$ cat config.mk
export PLATFORM = ihp-sg13g2
export DESIGN_NAME = bram_stream_fifo_flat
export DESIGN_NICKNAME = d
export VERILOG_FILES = /design/src/rtl/bram_port_if.sv /design/src/rtl/bram_stream_fifo.sv /design/src/flat_wrapper.sv
export SDC_FILE = /design/constraint.sdc
export NUM_CORES = 1
export LEC_CHECK = 0
export BUFFER_PORTS_ARGS = -buffer_cell sg13g2_buf_2
export CORE_MARGIN = 17
export CORE_UTILIZATION = 51
export CTS_BUF_LIST = sg13g2_buf_8 sg13g2_buf_16
export CTS_CLUSTER_DIAMETER = 200
export DETAILED_ROUTE_END_ITERATION = 7
export PLACE_DENSITY = 0.82
export SLEW_MARGIN = 20
export SYNTH_ARGS = -nofsm -noshare
export SYNTH_HDL_FRONTEND = slang
export SYNTH_SLANG_ARGS = --single-unit
export TNS_END_PERCENT = 30
$ cat constraint.sdc
create_clock -name i_clk -period 2.6 [get_ports i_clk]
set_clock_uncertainty 0.15 [all_clocks]
set_input_delay 0 -clock i_clk [delete_from_list [all_inputs] [get_ports i_clk]]
set_output_delay 0 -clock i_clk [all_outputs]
set_load 0.05 [all_outputs]
$ cat src/rtl/bram_port_if.sv
// Single BRAM port: write enable, address, write data and registered read data.
// The controller drives the master side; the memory drives dout one cycle after addr.
interface bram_port_if #(
    parameter int unsigned DATA_WIDTH = 32,
    parameter int unsigned ADDR_WIDTH = 10
);
    logic                  we;
    logic [ADDR_WIDTH-1:0] addr;
    logic [DATA_WIDTH-1:0] din;
    logic [DATA_WIDTH-1:0] dout;

    modport master (output we, output addr, output din, input dout);
    modport slave  (input we, input addr, input din, output dout);
endinterface

$ cat src/rtl/bram_stream_fifo.sv
// Valid/ready stream FIFO over an external dual-port BRAM with a 2-entry output buffer.
// Optional synchronous clear port i_flush when BRAM_STREAM_FIFO_FLUSH_EN is defined.
module bram_stream_fifo #(
    parameter int unsigned DATA_WIDTH = 32,
    parameter int unsigned ADDR_WIDTH = 10,
    parameter int unsigned MEM_DEPTH  = 1 << ADDR_WIDTH
) (
    input  logic                  i_clk,
    input  logic                  i_rst_n,
`ifdef BRAM_STREAM_FIFO_FLUSH_EN
    input  logic                  i_flush,
`endif
    input  logic                  i_s_valid,
    output logic                  o_s_ready,
    input  logic [DATA_WIDTH-1:0] i_s_data,
    output logic                  o_m_valid,
    input  logic                  i_m_ready,
    output logic [DATA_WIDTH-1:0] o_m_data,
    output logic [ADDR_WIDTH+1:0] o_count,
    bram_port_if.master           port_a,
    bram_port_if.master           port_b
);
    localparam logic [ADDR_WIDTH:0] FullLevel = (ADDR_WIDTH + 1)'(MEM_DEPTH);

    logic [ADDR_WIDTH:0]   wptr_q, rptr_q, mem_level;
    logic                  rd_inflight_q;
    logic [DATA_WIDTH-1:0] buf0_q, buf1_q;
    logic [1:0]            buf_cnt_q, tail;
    logic [ADDR_WIDTH+1:0] count_q;
    logic                  flush, full, push, pop, issue;
    logic                  unused_dout;

`ifdef BRAM_STREAM_FIFO_FLUSH_EN
    assign flush = i_flush;
`else
    assign flush = 1'b0;
`endif

    assign mem_level = wptr_q - rptr_q;
    assign full      = (mem_level == FullLevel);
    assign o_s_ready = i_rst_n && !full && !flush;
    assign push      = i_s_valid && o_s_ready;
    assign o_m_valid = (buf_cnt_q != 2'd0);
    assign o_m_data  = buf0_q;
    assign pop       = o_m_valid && i_m_ready;
    assign o_count   = count_q;
    assign tail      = buf_cnt_q - {1'b0, pop};

    // Only fetch when the buffer is guaranteed a free slot on the returning cycle.
    assign issue = (mem_level != '0) &&
                   (({1'b0, buf_cnt_q} + {2'b0, rd_inflight_q} - {2'b0, pop}) < 3'd2);

    assign port_a.we   = push;
    assign port_a.addr = wptr_q[ADDR_WIDTH-1:0];
    assign port_a.din  = i_s_data;
    assign port_b.we   = 1'b0;
    assign port_b.addr = rptr_q[ADDR_WIDTH-1:0];
    assign port_b.din  = '0;
    assign unused_dout = ^port_a.dout;

    always_ff @(posedge i_clk or negedge i_rst_n) begin
        if (!i_rst_n) begin
            wptr_q        <= '0;
            rptr_q        <= '0;
            rd_inflight_q <= 1'b0;
            buf0_q        <= '0;
            buf1_q        <= '0;
            buf_cnt_q     <= 2'd0;
            count_q       <= '0;
        end else if (flush) begin
            // Buffer data is kept so o_m_data holds; only occupancy is cleared.
            wptr_q        <= '0;
            rptr_q        <= '0;
            rd_inflight_q <= 1'b0;
            buf_cnt_q     <= 2'd0;
            count_q       <= '0;
        end else begin
            if (push) wptr_q <= wptr_q + (ADDR_WIDTH + 1)'(1);
            if (issue) rptr_q <= rptr_q + (ADDR_WIDTH + 1)'(1);
            rd_inflight_q <= issue;

            if (pop && buf_cnt_q == 2'd2) buf0_q <= buf1_q;
            if (rd_inflight_q) begin
                if (tail == 2'd0) buf0_q <= port_b.dout;
                else              buf1_q <= port_b.dout;
            end
            buf_cnt_q <= tail + {1'b0, rd_inflight_q};

            if (push && !pop)      count_q <= count_q + (ADDR_WIDTH + 2)'(1);
            else if (pop && !push) count_q <= count_q - (ADDR_WIDTH + 2)'(1);
        end
    end
endmodule
$ cat src/flat_wrapper.sv
// flat-port wrapper written by rule: the top's interface ports become plain ports
module bram_stream_fifo_flat 
#(
    parameter int unsigned DATA_WIDTH = 32,
    parameter int unsigned ADDR_WIDTH = 10,
    parameter int unsigned MEM_DEPTH  = 1 << ADDR_WIDTH
)
  (i_clk, i_rst_n, i_s_valid, o_s_ready, i_s_data, o_m_valid, i_m_ready, o_m_data, o_count, port_a_we, port_a_addr, port_a_din, port_a_dout, port_b_we, port_b_addr, port_b_din, port_b_dout);
  bram_port_if #(.DATA_WIDTH(DATA_WIDTH), .ADDR_WIDTH(ADDR_WIDTH)) port_a_i ();
  bram_port_if #(.DATA_WIDTH(DATA_WIDTH), .ADDR_WIDTH(ADDR_WIDTH)) port_b_i ();
  input  logic i_clk;
  input  logic i_rst_n;
  input  logic i_s_valid;
  output logic o_s_ready;
  input  logic [DATA_WIDTH-1:0] i_s_data;
  output logic o_m_valid;
  input  logic i_m_ready;
  output logic [DATA_WIDTH-1:0] o_m_data;
  output logic [ADDR_WIDTH+1:0] o_count;
  output wire logic [$bits(port_a_i.we)-1:0] port_a_we;
  output wire logic [$bits(port_a_i.addr)-1:0] port_a_addr;
  output wire logic [$bits(port_a_i.din)-1:0] port_a_din;
  input wire logic [$bits(port_a_i.dout)-1:0] port_a_dout;
  output wire logic [$bits(port_b_i.we)-1:0] port_b_we;
  output wire logic [$bits(port_b_i.addr)-1:0] port_b_addr;
  output wire logic [$bits(port_b_i.din)-1:0] port_b_din;
  input wire logic [$bits(port_b_i.dout)-1:0] port_b_dout;
  assign port_a_we = port_a_i.we;
  assign port_a_addr = port_a_i.addr;
  assign port_a_din = port_a_i.din;
  assign port_a_i.dout = port_a_dout;
  assign port_b_we = port_b_i.we;
  assign port_b_addr = port_b_i.addr;
  assign port_b_din = port_b_i.din;
  assign port_b_i.dout = port_b_dout;
  bram_stream_fifo #(.DATA_WIDTH(DATA_WIDTH), .ADDR_WIDTH(ADDR_WIDTH), .MEM_DEPTH(MEM_DEPTH)) u_core (.i_clk(i_clk), .i_rst_n(i_rst_n), .i_s_valid(i_s_valid), .o_s_ready(o_s_ready), .i_s_data(i_s_data), .o_m_valid(o_m_valid), .i_m_ready(i_m_ready), .o_m_data(o_m_data), .o_count(o_count), .port_a(port_a_i), .port_b(port_b_i));
endmodule
==> results.md, run 1 <==
* Number of setup violations in the final report at 0
* Routed WL at 20040 um
* First-pass GRT wire length at 30540 um
* Vias in the first global route at 4467
* Share of cells above drive strength 1 at 0.1730
* Total power at 7.487 mW
* Fin crit share at 0.8566
* Residual DRC at 0
* Core Area at 18750 um^2
* Final Hold Viols at 0
* Reported max-cap violation count at 0
* Highest-count cells in the layout ignoring fill and taps: buf_2 (104), dfrbpq_1 (101), dlygate4sd3_1 (67)
* CP startpoint: u_core.wptr_q[5]
* PortBufs at 102
* Flop2flop setup slack at 0.37 ns
* Vias per inst at 5.794
* Final ANT Viol Nets at 0
* Hold Crit Depth at 4
* H-tree depth at 4
* PD cells at 614.0 nW/um^2
* Fillers at 857
* Initial Utilization at 0.5201
* Synthesized area at 9751 um^2
* Drt first-iter violations at 232
* CP Class: flop to flop
* Leak at 513.7 nW
* Routed len/inst at 27.30 um
* Die Span Y at 172.3 um
* DIE AREA at 29680 um^2
* I/O pins at 232
* Core Rows at 36
* Max-slew headroom at 0.7819
* VDD IR max at 6611 uV
* Final count of pins violating max slew at 0
* Antenna violations before repair at 0
* WP data arrival at 2.24 ns
* Largest net degree at the start of global routing at 17
* Metal4 GRT Util at 0.0006160
* RSZ-0062 raised after global routing: no
* Worst-path clk slew at 0.03 ns
* Clock insertion delay at the later pin of the skew report at 0.30 ns
* Worst hold path class: input port to flop
* Worst Reg-to-Reg Cells at 11
* Least-Margin Pin Slew at 0.5469 ns
* Die Width at 172.3 um
* Metal3 wire length at 8457 um
* Global route hottest layer: Metal2
* CTS tree: done
* Clock sink count at 101
* Main synth FF type: dfrbpq_1
* Pre-CTS setup slack at 0.1945 ns
* Worst Hold Launch: port_b_dout[26]
* Hold Path End: u_core.o_m_data[26]
* CP required at 2.62 ns
* Pins over their fanout limit at 1
* # diodes at 0
* Cell variety after synth at 31
* TNS Setup at 0 ns
* Critical Path End Type: flop
* Min Tclk post-route at 2.227 ns
* Wl on Metal2 at 11110 um
* Vias at 4253
* Seq/Total Area, Yosys at 0.5074
* Final nets at 825
* Maximum fanout along the worst path at 8
* Crit path launch type: flop
* Post-Syn Area per Cell at 16.78 um^2
* P&R area growth vs syn at 25.07%
* Yosys warning count at 1
* Total grt overflow at 0
* Global-route usage over all layers at 0.09045
* Metal3 Resource Use GR at 0.1321
* Seq cells post-synth at 101
* Drt pass-1 iters at 4
* Detail Route Metal4 WL at 471 um
* Cts bufs inserted at 17
* Root buf cell: buf_8
* CTS Buffer Depth at 2
* Status: complete, but fails checks
* Highest Clock Rate at 0.4490 GHz
* Final setup margin at 0.3728 ns
* Violated checks: max-fanout violations
* Hold WS at 0.09284 ns
* Reg2reg start: u_core.wptr_q[5]
* Dpl hpwl at 14050 um
* N_taps at 0
* GR Layer Usage Metal2 at 0.2415
* Mapped Cells at 581
* Global placer's final weighted congestion at 0.5323
* Reg-to-reg endpoint: u_core.o_count[8]
* Most common cell after layout, fill and taps aside: buf_2
==> worst max-delay path: stages (launching register included) <==
cell and delay, ns:
dfrbpq_1 0.25, nor2b_2 0.18, nor4_1 0.07, a221oi_1 0.28, and4_1 0.23, o21ai_1 0.06, a221oi_1 0.13, buf_2 0.12
a21oi_2 0.11, buf_1 0.21, mux2_1 0.19, xor2_1 0.10
==> layout make-up <==
type	instances	area, um^2	area share
clock buffers	17	749.3	0.06145
tie cells	33	239.5	0.01964
repair buffers	216	2364	0.1939
multi-input cells	348	3790	0.3108
flip-flops and latches	101	4948	0.4057
clock inverters	11	59.88	0.004910
inverters	8	43.55	0.003571
==> state kept, by name, indices dropped and copies added, names as in the netlist <==
register              cells
u_core.buf1_q            32
u_core.buf_cnt_q          2
u_core.o_count           12
u_core.o_m_data          32
u_core.wptr_q            11
u_core.rptr_q            11
u_core.rd_inflight_q      1
==> worst max path at each step <==
stage                        endpoint
floorplan           u_core.o_count[1]
global placement    u_core.o_count[7]
detailed placement  u_core.o_count[6]
CTS                         port_a_we
global route        u_core.rptr_q[10]
finish              u_core.o_count[8]
==> Yosys cell counts (4+ instances only) <==
cell type  number  area share
a221oi_1        6      0.0089
nor2b_1        11       0.010
nand2b_1       11       0.010
nor2_1         10      0.0074
a21oi_1        35       0.033
nor4_1          5      0.0056
inv_1           8      0.0045
nand2_1        50       0.037
o21ai_1        40       0.037
nand4_1         7      0.0078
dfrbpq_1      101        0.51
xor2_1          8       0.012
mux2_1         43       0.080
nor3_1          4      0.0037
buf_4           4      0.0060
or2_1           5      0.0047
buf_1         113       0.084
nand3_1        20       0.019
and2_1         41       0.038
buf_2           4      0.0037
xnor2_1        33       0.049
==> stage by stage <==
step	instances	utilization	area, um^2
floorplan	613	-	9983
global placement	636	0.5477	10270
detailed placement	636	0.5477	10270
CTS	731	0.6492	12170
global route	734	0.6505	12190
finish	734	0.6505	12190
==> what timing repair did <==
action	4_1_cts	5_1_grt
resized for setup	0	0
hold buffers	67	0
endpoints found under the hold margin	107	0
endpoints found under the setup margin	0	10
setup buffers	0	3
==> power by group <==
group | internal [mW] | total, mW | switching (mW)
sequential | 3.08 | 3.44 | 0.357
clock | 0.933 | 1.39 | 0.459
combinational | 1.02 | 2.65 | 1.63
total | 5.04 | 7.49 | 2.45
==> layer usage <==
layer   share of wire  vias up
Metal2           0.55     1954
Metal5              0        -
Metal1              -     2202
Metal3           0.42       97
Metal4          0.024        0
==> logic make-up after synthesis <==
group | after synthesis | share of synthesized area
and+or+nand+nor | 174 | 0.1572
buffers and inverters | 131 | 0.1031
DFF | 101 | 0.5074
AOI/OAI and AO/OA | 90 | 0.09042
muxes | 43 | 0.08002
xor gates and xnor gates | 41 | 0.06104
other | 1 | 0.0007443
(Power assumes the default switching activity.)
==> run 2: changes to the inputs <==
--- a/config.mk
+++ b/config.mk
@@ -5,13 +5,14 @@
 export SDC_FILE = /design/constraint.sdc
 export NUM_CORES = 1
 export LEC_CHECK = 0
+export ABC_AREA = 1
 export BUFFER_PORTS_ARGS = -buffer_cell sg13g2_buf_2
 export CORE_MARGIN = 17
-export CORE_UTILIZATION = 51
+export CORE_UTILIZATION = 45
 export CTS_BUF_LIST = sg13g2_buf_8 sg13g2_buf_16
 export CTS_CLUSTER_DIAMETER = 200
 export DETAILED_ROUTE_END_ITERATION = 7
-export PLACE_DENSITY = 0.82
+export PLACE_DENSITY = 0.73
 export SLEW_MARGIN = 20
 export SYNTH_ARGS = -nofsm -noshare
 export SYNTH_HDL_FRONTEND = slang
==> results.md, run 2 <==
* Status: complete, but fails checks
* Violated checks: max-fanout violations, negative setup slack
* Critical Path End Type: flop
* Flop2flop setup slack at -0.01 ns (-0.38 ns)
* Complex-gate fraction of the synthesized area at 0.1291 (+0.03866)
* Mapped Cells at 694 (+19%)
* Share of cells above drive strength 1 at 0.2066 (+0.03361)
* DIE AREA at 33110 um^2 (+12%)
* Global-route usage over all layers at 0.08437 (-0.006079)
* Simple-gate portion of the synthesized area at 0.1698 (+0.01256)
* Crit path launch type: flop
* Final Hold Viols at 0 (unchanged)
* CP bufs+invs at 3 (+1)
* Reg-to-reg endpoint: u_core.o_count[11]
* Die Span Y at 182.0 um (+5.6%)
* Detail Route Metal4 WL at 690 um (+46%)
* Final nets at 996 (+21%)
* Main synth FF type: dfrbpq_1
* Worst Hold Launch: port_b_dout[2]
* CP Class: flop to flop
* Worst Reg-to-Reg Cells at 30 (+19)
* Dpl hpwl at 14520 um (+3.3%)
* Clock sink count at 101 (unchanged)
* PortBufs at 102 (unchanged)
* Vias per inst at 5.352 (-7.6%)
* Synthesized area at 9852 um^2 (+1.0%)
* Least-Margin Pin Slew at 0.2482 ns (-0.2987 ns)
* Drt first-iter violations at 243 (+4.7%)
* N_taps at 0 (unchanged)
* Highest-count cells in the layout ignoring fill and taps: inv_1 (117), buf_2 (105), dfrbpq_1 (96)
* Top cells by area, synth: dfrbpq_1 (50%), o21ai_1 (8.0%), buf_1 (7.7%), inv_1 (5.9%), nand2_1 (5.3%)
* Core Area at 21170 um^2 (+13%)
* Worst path slowest cell: dfrbpq_2
* XOR/XNOR share of the synthesized area at 0.04567 (-0.01536)
* CP startpoint: u_core.wptr_q[2]
* Seq/Total Area, Yosys at 0.5022 (-0.005230)
* Number of setup violations in the final report at 1 (+1)
* Leak at 620.8 nW (+21%)
* Residual DRC at 0 (unchanged)
* Final count of pins violating max slew at 0 (unchanged)
* Initial Utilization at 0.4655 (-0.05468)
* Pins over their fanout limit at 1 (unchanged)
* Seq cells post-synth at 101 (unchanged)
* Largest family of logic cells by synthesized area: simple AND/OR/NAND/NOR gates
* Vias in the first global route at 4898 (+9.6%)
* Cts bufs inserted at 17 (unchanged)
* CP required at 2.63 ns (about the same)
* I/O pins at 232 (unchanged)
* Post-synthesis mux area share at 0.003683 (-0.07633)
* Final setup margin at -0.01187 ns (-0.3847 ns)
* Worst hold path class: input port to flop
* Reg2reg start: u_core.wptr_q[2]
* First-pass GRT wire length at 32490 um (+6.4%)
* Cell repeated most along the worst path: nand2_2
* List of most frequent post-synthesis cells: inv_1 (106), buf_1 (104), dfrbpq_1 (101), o21ai_1 (87), nand2_1 (72)
* PD cells at 617.2 nW/um^2 (+0.53%)
* Metal3 Resource Use GR at 0.1275 (-0.004576)
* Post-Syn Area per Cell at 14.20 um^2 (-15%)
* End of the critical path: u_core.o_count[11]
* Min Tclk post-route at 2.612 ns (+0.3847 ns)
* Routed len/inst at 23.56 um (-14%)
* RSZ-0062 raised after global routing: yes
* Wl on Metal2 at 11720 um (+5.4%)
* Core Rows at 38 (+5.6%)
* Vias at 4844 (+14%)
* Antenna violations before repair at 0 (unchanged)
* Critical path's top delay family: simple AND/OR/NAND/NOR gates
* Largest net degree at the start of global routing at 17 (unchanged)
* Pre-CTS setup slack at 0.01714 ns (-0.1774 ns)
* Maximum fanout along the worst path at 4 (-4)
* Fin crit share at 1.005 (+0.1480)
* Top-area cell type share of the netlist area at 0.5022 (-0.005230)
* Die Width at 182.0 um (+5.6%)
* Most common cell in the netlist: inv_1
* Routed WL at 21320 um (+6.4%)
* Largest area contributor in the netlist: dfrbpq_1
* CP Depth at 30 (+19)
* Global route hottest layer: Metal2
* CTS tree: done
* Final ANT Viol Nets at 0 (unchanged)
* Most common cell after layout, fill and taps aside: inv_1
* Worst-path clk slew at 0.03 ns (about the same)
* CTS Buffer Depth at 2 (unchanged)
* H-tree depth at 4 (unchanged)
* WP data arrival at 2.64 ns (+0.40 ns)
* Max-slew headroom at 0.9010 (+0.1191)
* Yosys warning count at 1 (unchanged)
* Inst Count DP at 780 (+23%)
* Total grt overflow at 0 (unchanged)
* Highest Clock Rate at 0.3829 GHz (-15%)
* Cell variety after synth at 30 (-3.2%)
* P&R area growth vs syn at 30.18%
* CP peak stage delay at 0.20 ns (-0.08 ns)
* Clock insertion delay at the later pin of the skew report at 0.29 ns (about the same)
* Global placer's final weighted congestion at 0.5200 (-2.3%)
* TNS Setup at -0.01187 ns (-0.01187 ns)
* Fin cells at 905 (+23%)
* Drt pass-1 iters at 5 (+1)
* GR Layer Usage Metal2 at 0.2183 (-0.02317)
* Metal3 wire length at 8892 um (+5.1%)
* Metal4 GRT Util at 0.002575 (+0.001959)
* # diodes at 0 (unchanged)
* Root buf cell: buf_8
* VDD IR max at 9470 uV (+43%)
* Reported max-cap violation count at 0 (unchanged)
* Total power at 7.916 mW (+5.7%)
[run 2: worst min-delay path by stage]
stage	to	depth (start not counted)
2_1_floorplan	u_core.buf1_q[0]	0
3_3_place_gp	port_a_din[18]	0
3_5_place_dp	port_a_din[18]	0
4_1_cts	u_core.buf1_q[2]	4
5_1_grt	u_core.buf1_q[2]	4
6_report	u_core.buf1_q[2]	4
[run 2: repair_timing]
| action | CTS | global route |
|---|---|---|
| gates cloned | 0 | 0 |
| hold endpoints to repair | 112 | 0 |
| endpoints found under the setup margin | 2 | 13 |
| setup buffers | 1 | 26 |
| hold buffers | 70 | 0 |
| resized for setup | 1 | 19 |
| pin swaps | 1 | 10 |
[run 2: where the power goes]
part	internal, mW	switching (mW)	total (mW)
clock network	0.933	0.452	1.39
logic	1.02	2.09	3.11
registers	3.13	0.296	3.42
[run 2: kinds of logic after synthesis]
family / Yosys count
other cells: 1
flops: 101
compound gates: 138
simple gates: 200
mux: 2
xor+xnor: 31
buf+inv: 221
[run 2: per-layer routing]
metal | share of wire | vias to the layer above
Metal4 | 0.032 | 4
Metal3 | 0.42 | 124
Metal1 | - | 2539
Metal2 | 0.55 | 2177
Metal5 | 0.00098 | -
[run 2: layout make-up]
class / instances / area (um^2)
Inverter: 114 / 649.6
Fill cell: 1094 / 8341
Clock buffer: 17 / 749.3
Clock inverter: 11 / 59.88
Multi-Input combinational cell: 371 / 3473
Sequential cell: 101 / 4957
Tie cell: 33 / 239.5
Timing Repair Buffer: 258 / 2698
[run 2: worst min-delay path, delay by kind of cell]
family	cells	cell delay, ns
compound gates	1	0.06
buf+inv	3	0.47
[run 2: per-stage QoR]
step | hold slack (ns) | util | instance area (um^2)
finish | 0.1250 | 0.6059 | 12830
CTS | 0.1039 | 0.5945 | 12580
global route | 0.1223 | 0.6059 | 12830
detailed placement | -0.1498 | 0.5018 | 10620
global placement | -0.1498 | 0.5018 | 10620
floorplan | -0.05299 | - | 10080
==> run 3: changes to the inputs <==
--- a/config.mk
+++ b/config.mk
@@ -13,6 +13,7 @@
 export CTS_CLUSTER_DIAMETER = 200
 export DETAILED_ROUTE_END_ITERATION = 7
 export PLACE_DENSITY = 0.73
+export SETUP_SLACK_MARGIN = 0.15
 export SLEW_MARGIN = 20
 export SYNTH_ARGS = -nofsm -noshare
 export SYNTH_HDL_FRONTEND = slang
==> results.md, run 3 (same netlist as run 2, synthesis figures left out) <==
* First-pass GRT wire length at 32910 um (+1.3%)
* Routed len/inst at 23.26 um (-1.3%)
* Cts bufs inserted at 17 (unchanged)
* Violated checks: max-fanout violations
* I/O pins at 232 (unchanged)
* Wl on Metal2 at 11820 um (+0.86%)
* Vias in the first global route at 4974 (+1.6%)
* GR Layer Usage Metal2 at 0.2248 (+0.006505)
* Share of cells above drive strength 1 at 0.2184 (+0.01177)
* Core Area at 21170 um^2 (unchanged)
* Fin crit share at 0.9859 (-0.01863)
* # diodes at 0 (unchanged)
* Final Util at 0.6071 (+0.001114)
* P&R area growth vs syn at 30.42%
* WP data arrival at 2.59 ns (-0.05 ns)
* Initial Utilization at 0.4655 (unchanged)
* Metal3 wire length at 8695 um (-2.2%)
* Status: complete, but fails checks
* Detail Route Metal4 WL at 466 um (-32%)
* Critical Path End Type: flop
* Root buf cell: buf_8
* Die Width at 182.0 um (unchanged)
* Worst hold path class: input port to flop
* Residual DRC at 0 (unchanged)
* Flop2flop setup slack at 0.04 ns (+0.05 ns)
* Highest-count cells in the layout ignoring fill and taps: inv_1 (116), buf_2 (106), dfrbpq_1 (95)
* RSZ-0062 raised after global routing: yes
* Largest net degree at the start of global routing at 17 (unchanged)
* Drt first-iter violations at 228 (-6.2%)
* Die Span Y at 182.0 um (unchanged)
* Most common cell after layout, fill and taps aside: inv_1
* Reg-to-reg endpoint: u_core.o_count[11]
* Worst Reg-to-Reg Cells at 27 (-10%)
* Leak at 616.4 nW (-0.71%)
* Clock sink count at 101 (unchanged)
* Final ANT Viol Nets at 0 (unchanged)
* CTS tree: done
* Global-route usage over all layers at 0.08475 (+0.0003838)
* Final Hold Viols at 0 (unchanged)
* Clock insertion delay at the later pin of the skew report at 0.30 ns (about the same)
* Max-slew headroom at 0.8987 (-0.002282)
* Hold Path End: u_core.buf1_q[30]
* Antenna violations before repair at 0 (unchanged)
* Reported max-cap violation count at 0 (unchanged)
* Worst-path clk slew at 0.03 ns (about the same)
* Vias per inst at 5.284 (-1.3%)
* Highest Clock Rate at 0.3901 GHz (+1.9%)
* Vias at 4766 (-1.6%)
* Min Tclk post-route at 2.563 ns (-0.04845 ns)
* Final nets at 993 (-0.30%)
* Metal4 GRT Util at 0 (-0.002575)
* Drt pass-1 iters at 4 (-1)
* Least-Margin Pin Slew at 0.2539 ns (+0.005720 ns)
* Total grt overflow at 0 (unchanged)
* Fillers at 1090 (-0.37%)
* Hold Crit Depth at 3 (-1)
* H-tree depth at 4 (unchanged)
* Fin cells at 902 (-0.33%)
* Worst Hold Launch: port_b_dout[30]
* Routed WL at 20980 um (-1.6%)
* CP required at 2.63 ns (about the same)
* Pins over their fanout limit at 1 (unchanged)
* Global route hottest layer: Metal2
* VDD IR max at 11090 uV (+17%)
* N_taps at 0 (unchanged)
* Dpl hpwl at 14290 um (-1.6%)
* Inst Count DP at 773 (-0.90%)
* Metal3 Resource Use GR at 0.1259 (-0.001662)
* CTS Buffer Depth at 2 (unchanged)
* PD cells at 615.6 nW/um^2 (-0.26%)
* Final count of pins violating max slew at 0 (unchanged)
* Global placer's final weighted congestion at 0.5240 (+0.77%)
* CP Class: flop to flop
* Number of setup violations in the final report at 0 (-1)
* DIE AREA at 33110 um^2 (unchanged)
* PortBufs at 102 (unchanged)
* Core Rows at 38 (unchanged)
* Hold WS at 0.1304 ns (+0.005417 ns)
* Reg2reg start: u_core.wptr_q[2]
* Total power at 7.910 mW (about the same)
* Maximum fanout along the worst path at 5 (+1)
* Crit path launch type: flop
-- run 3: changes by cell type in the layout (fill, tap and decap cells not counted), sizes merged --
cell         change
buf              -2
dlygate4sd3      -1
-- run 3: layout make-up --
cell class / count / area (um^2) / share of cell area
timing repair buffer: 255 / 2685 / 0.2090
clock buffer: 17 / 749.3 / 0.05832
clock inverter: 11 / 59.88 / 0.004660
sequential: 101 / 4959 / 0.3859
inverter: 114 / 651.4 / 0.05069
multi-input combinational: 371 / 3505 / 0.2728
tie: 33 / 239.5 / 0.01864
-- run 3: what timing repair did --
action | in CTS | in global routing
pin swaps | 11 | 11
endpoints found under the hold margin | 112 | 0
hold buffers | 69 | 0
resized for setup | 16 | 14
setup buffers | 22 | 10
setup endpoints to repair | 6 | 15
-- run 3: metal layers --
layer / part of all wire / vias to the layer above
Metal1: - / 2545
Metal4: 0.022 / 0
Metal3: 0.41 / 94
Metal5: 0 / -
Metal2: 0.56 / 2127
-- run 3: stage by stage --
step	setup slack, ns	cell area, um^2	setup TNS (ns)
finish	0.03658	12850	0
global route	-0.2006	12850	-1.052
CTS	0.1019	12720	0
detailed placement	0.01645	10570	0
global placement	0.07726	10570	0
floorplan	0.08154	10080	0
-- run 3: power by group --
part / internal, mW / switching (mW) / total, mW
logic: 1.02 / 2.08 / 3.10
clock network: 0.933 / 0.463 / 1.40
registers: 3.13 / 0.290 / 3.42
total: 5.08 / 2.83 / 7.91
-- run 3: worst max-delay path, stage by stage, from the launching register on --
cell and delay, ns:
dfrbpq_2 0.20, inv_4 0.03, a22oi_1 0.13, buf_1 0.11, buf_1 0.07, nand4_1 0.13, nor4_2 0.11, nor2b_1 0.12
nand2_1 0.05, nand2b_2 0.12, a21oi_2 0.07, nand2_2 0.05, nand3_1 0.07, nor2_2 0.07, buf_8 0.09, nor2_2 0.06
a21oi_2 0.06, nand2_2 0.06, nand4_1 0.11, nand2_2 0.05, nand3_1 0.08, nand2_2 0.05, nand3_1 0.09, nand2_2 0.06
nand3_1 0.09, nand2_2 0.05, nand3_1 0.10, nand2_2 0.04
-- run 3: worst max path at each step --
stage | from | endpoint | slack [ns] | depth (start not counted)
6_report | u_core.wptr_q[2] | u_core.o_count[11] | 0.04 | 27
5_1_grt | u_core.wptr_q[2] | u_core.o_count[11] | -0.20 | 27
4_1_cts | u_core.wptr_q[2] | u_core.o_count[11] | 0.10 | 31
3_5_place_dp | u_core.wptr_q[2] | u_core.rptr_q[10] | 0.02 | 26
3_3_place_gp | u_core.wptr_q[1] | u_core.o_count[11] | 0.08 | 32
2_1_floorplan | u_core.wptr_q[3] | u_core.o_count[10] | 0.08 | 28
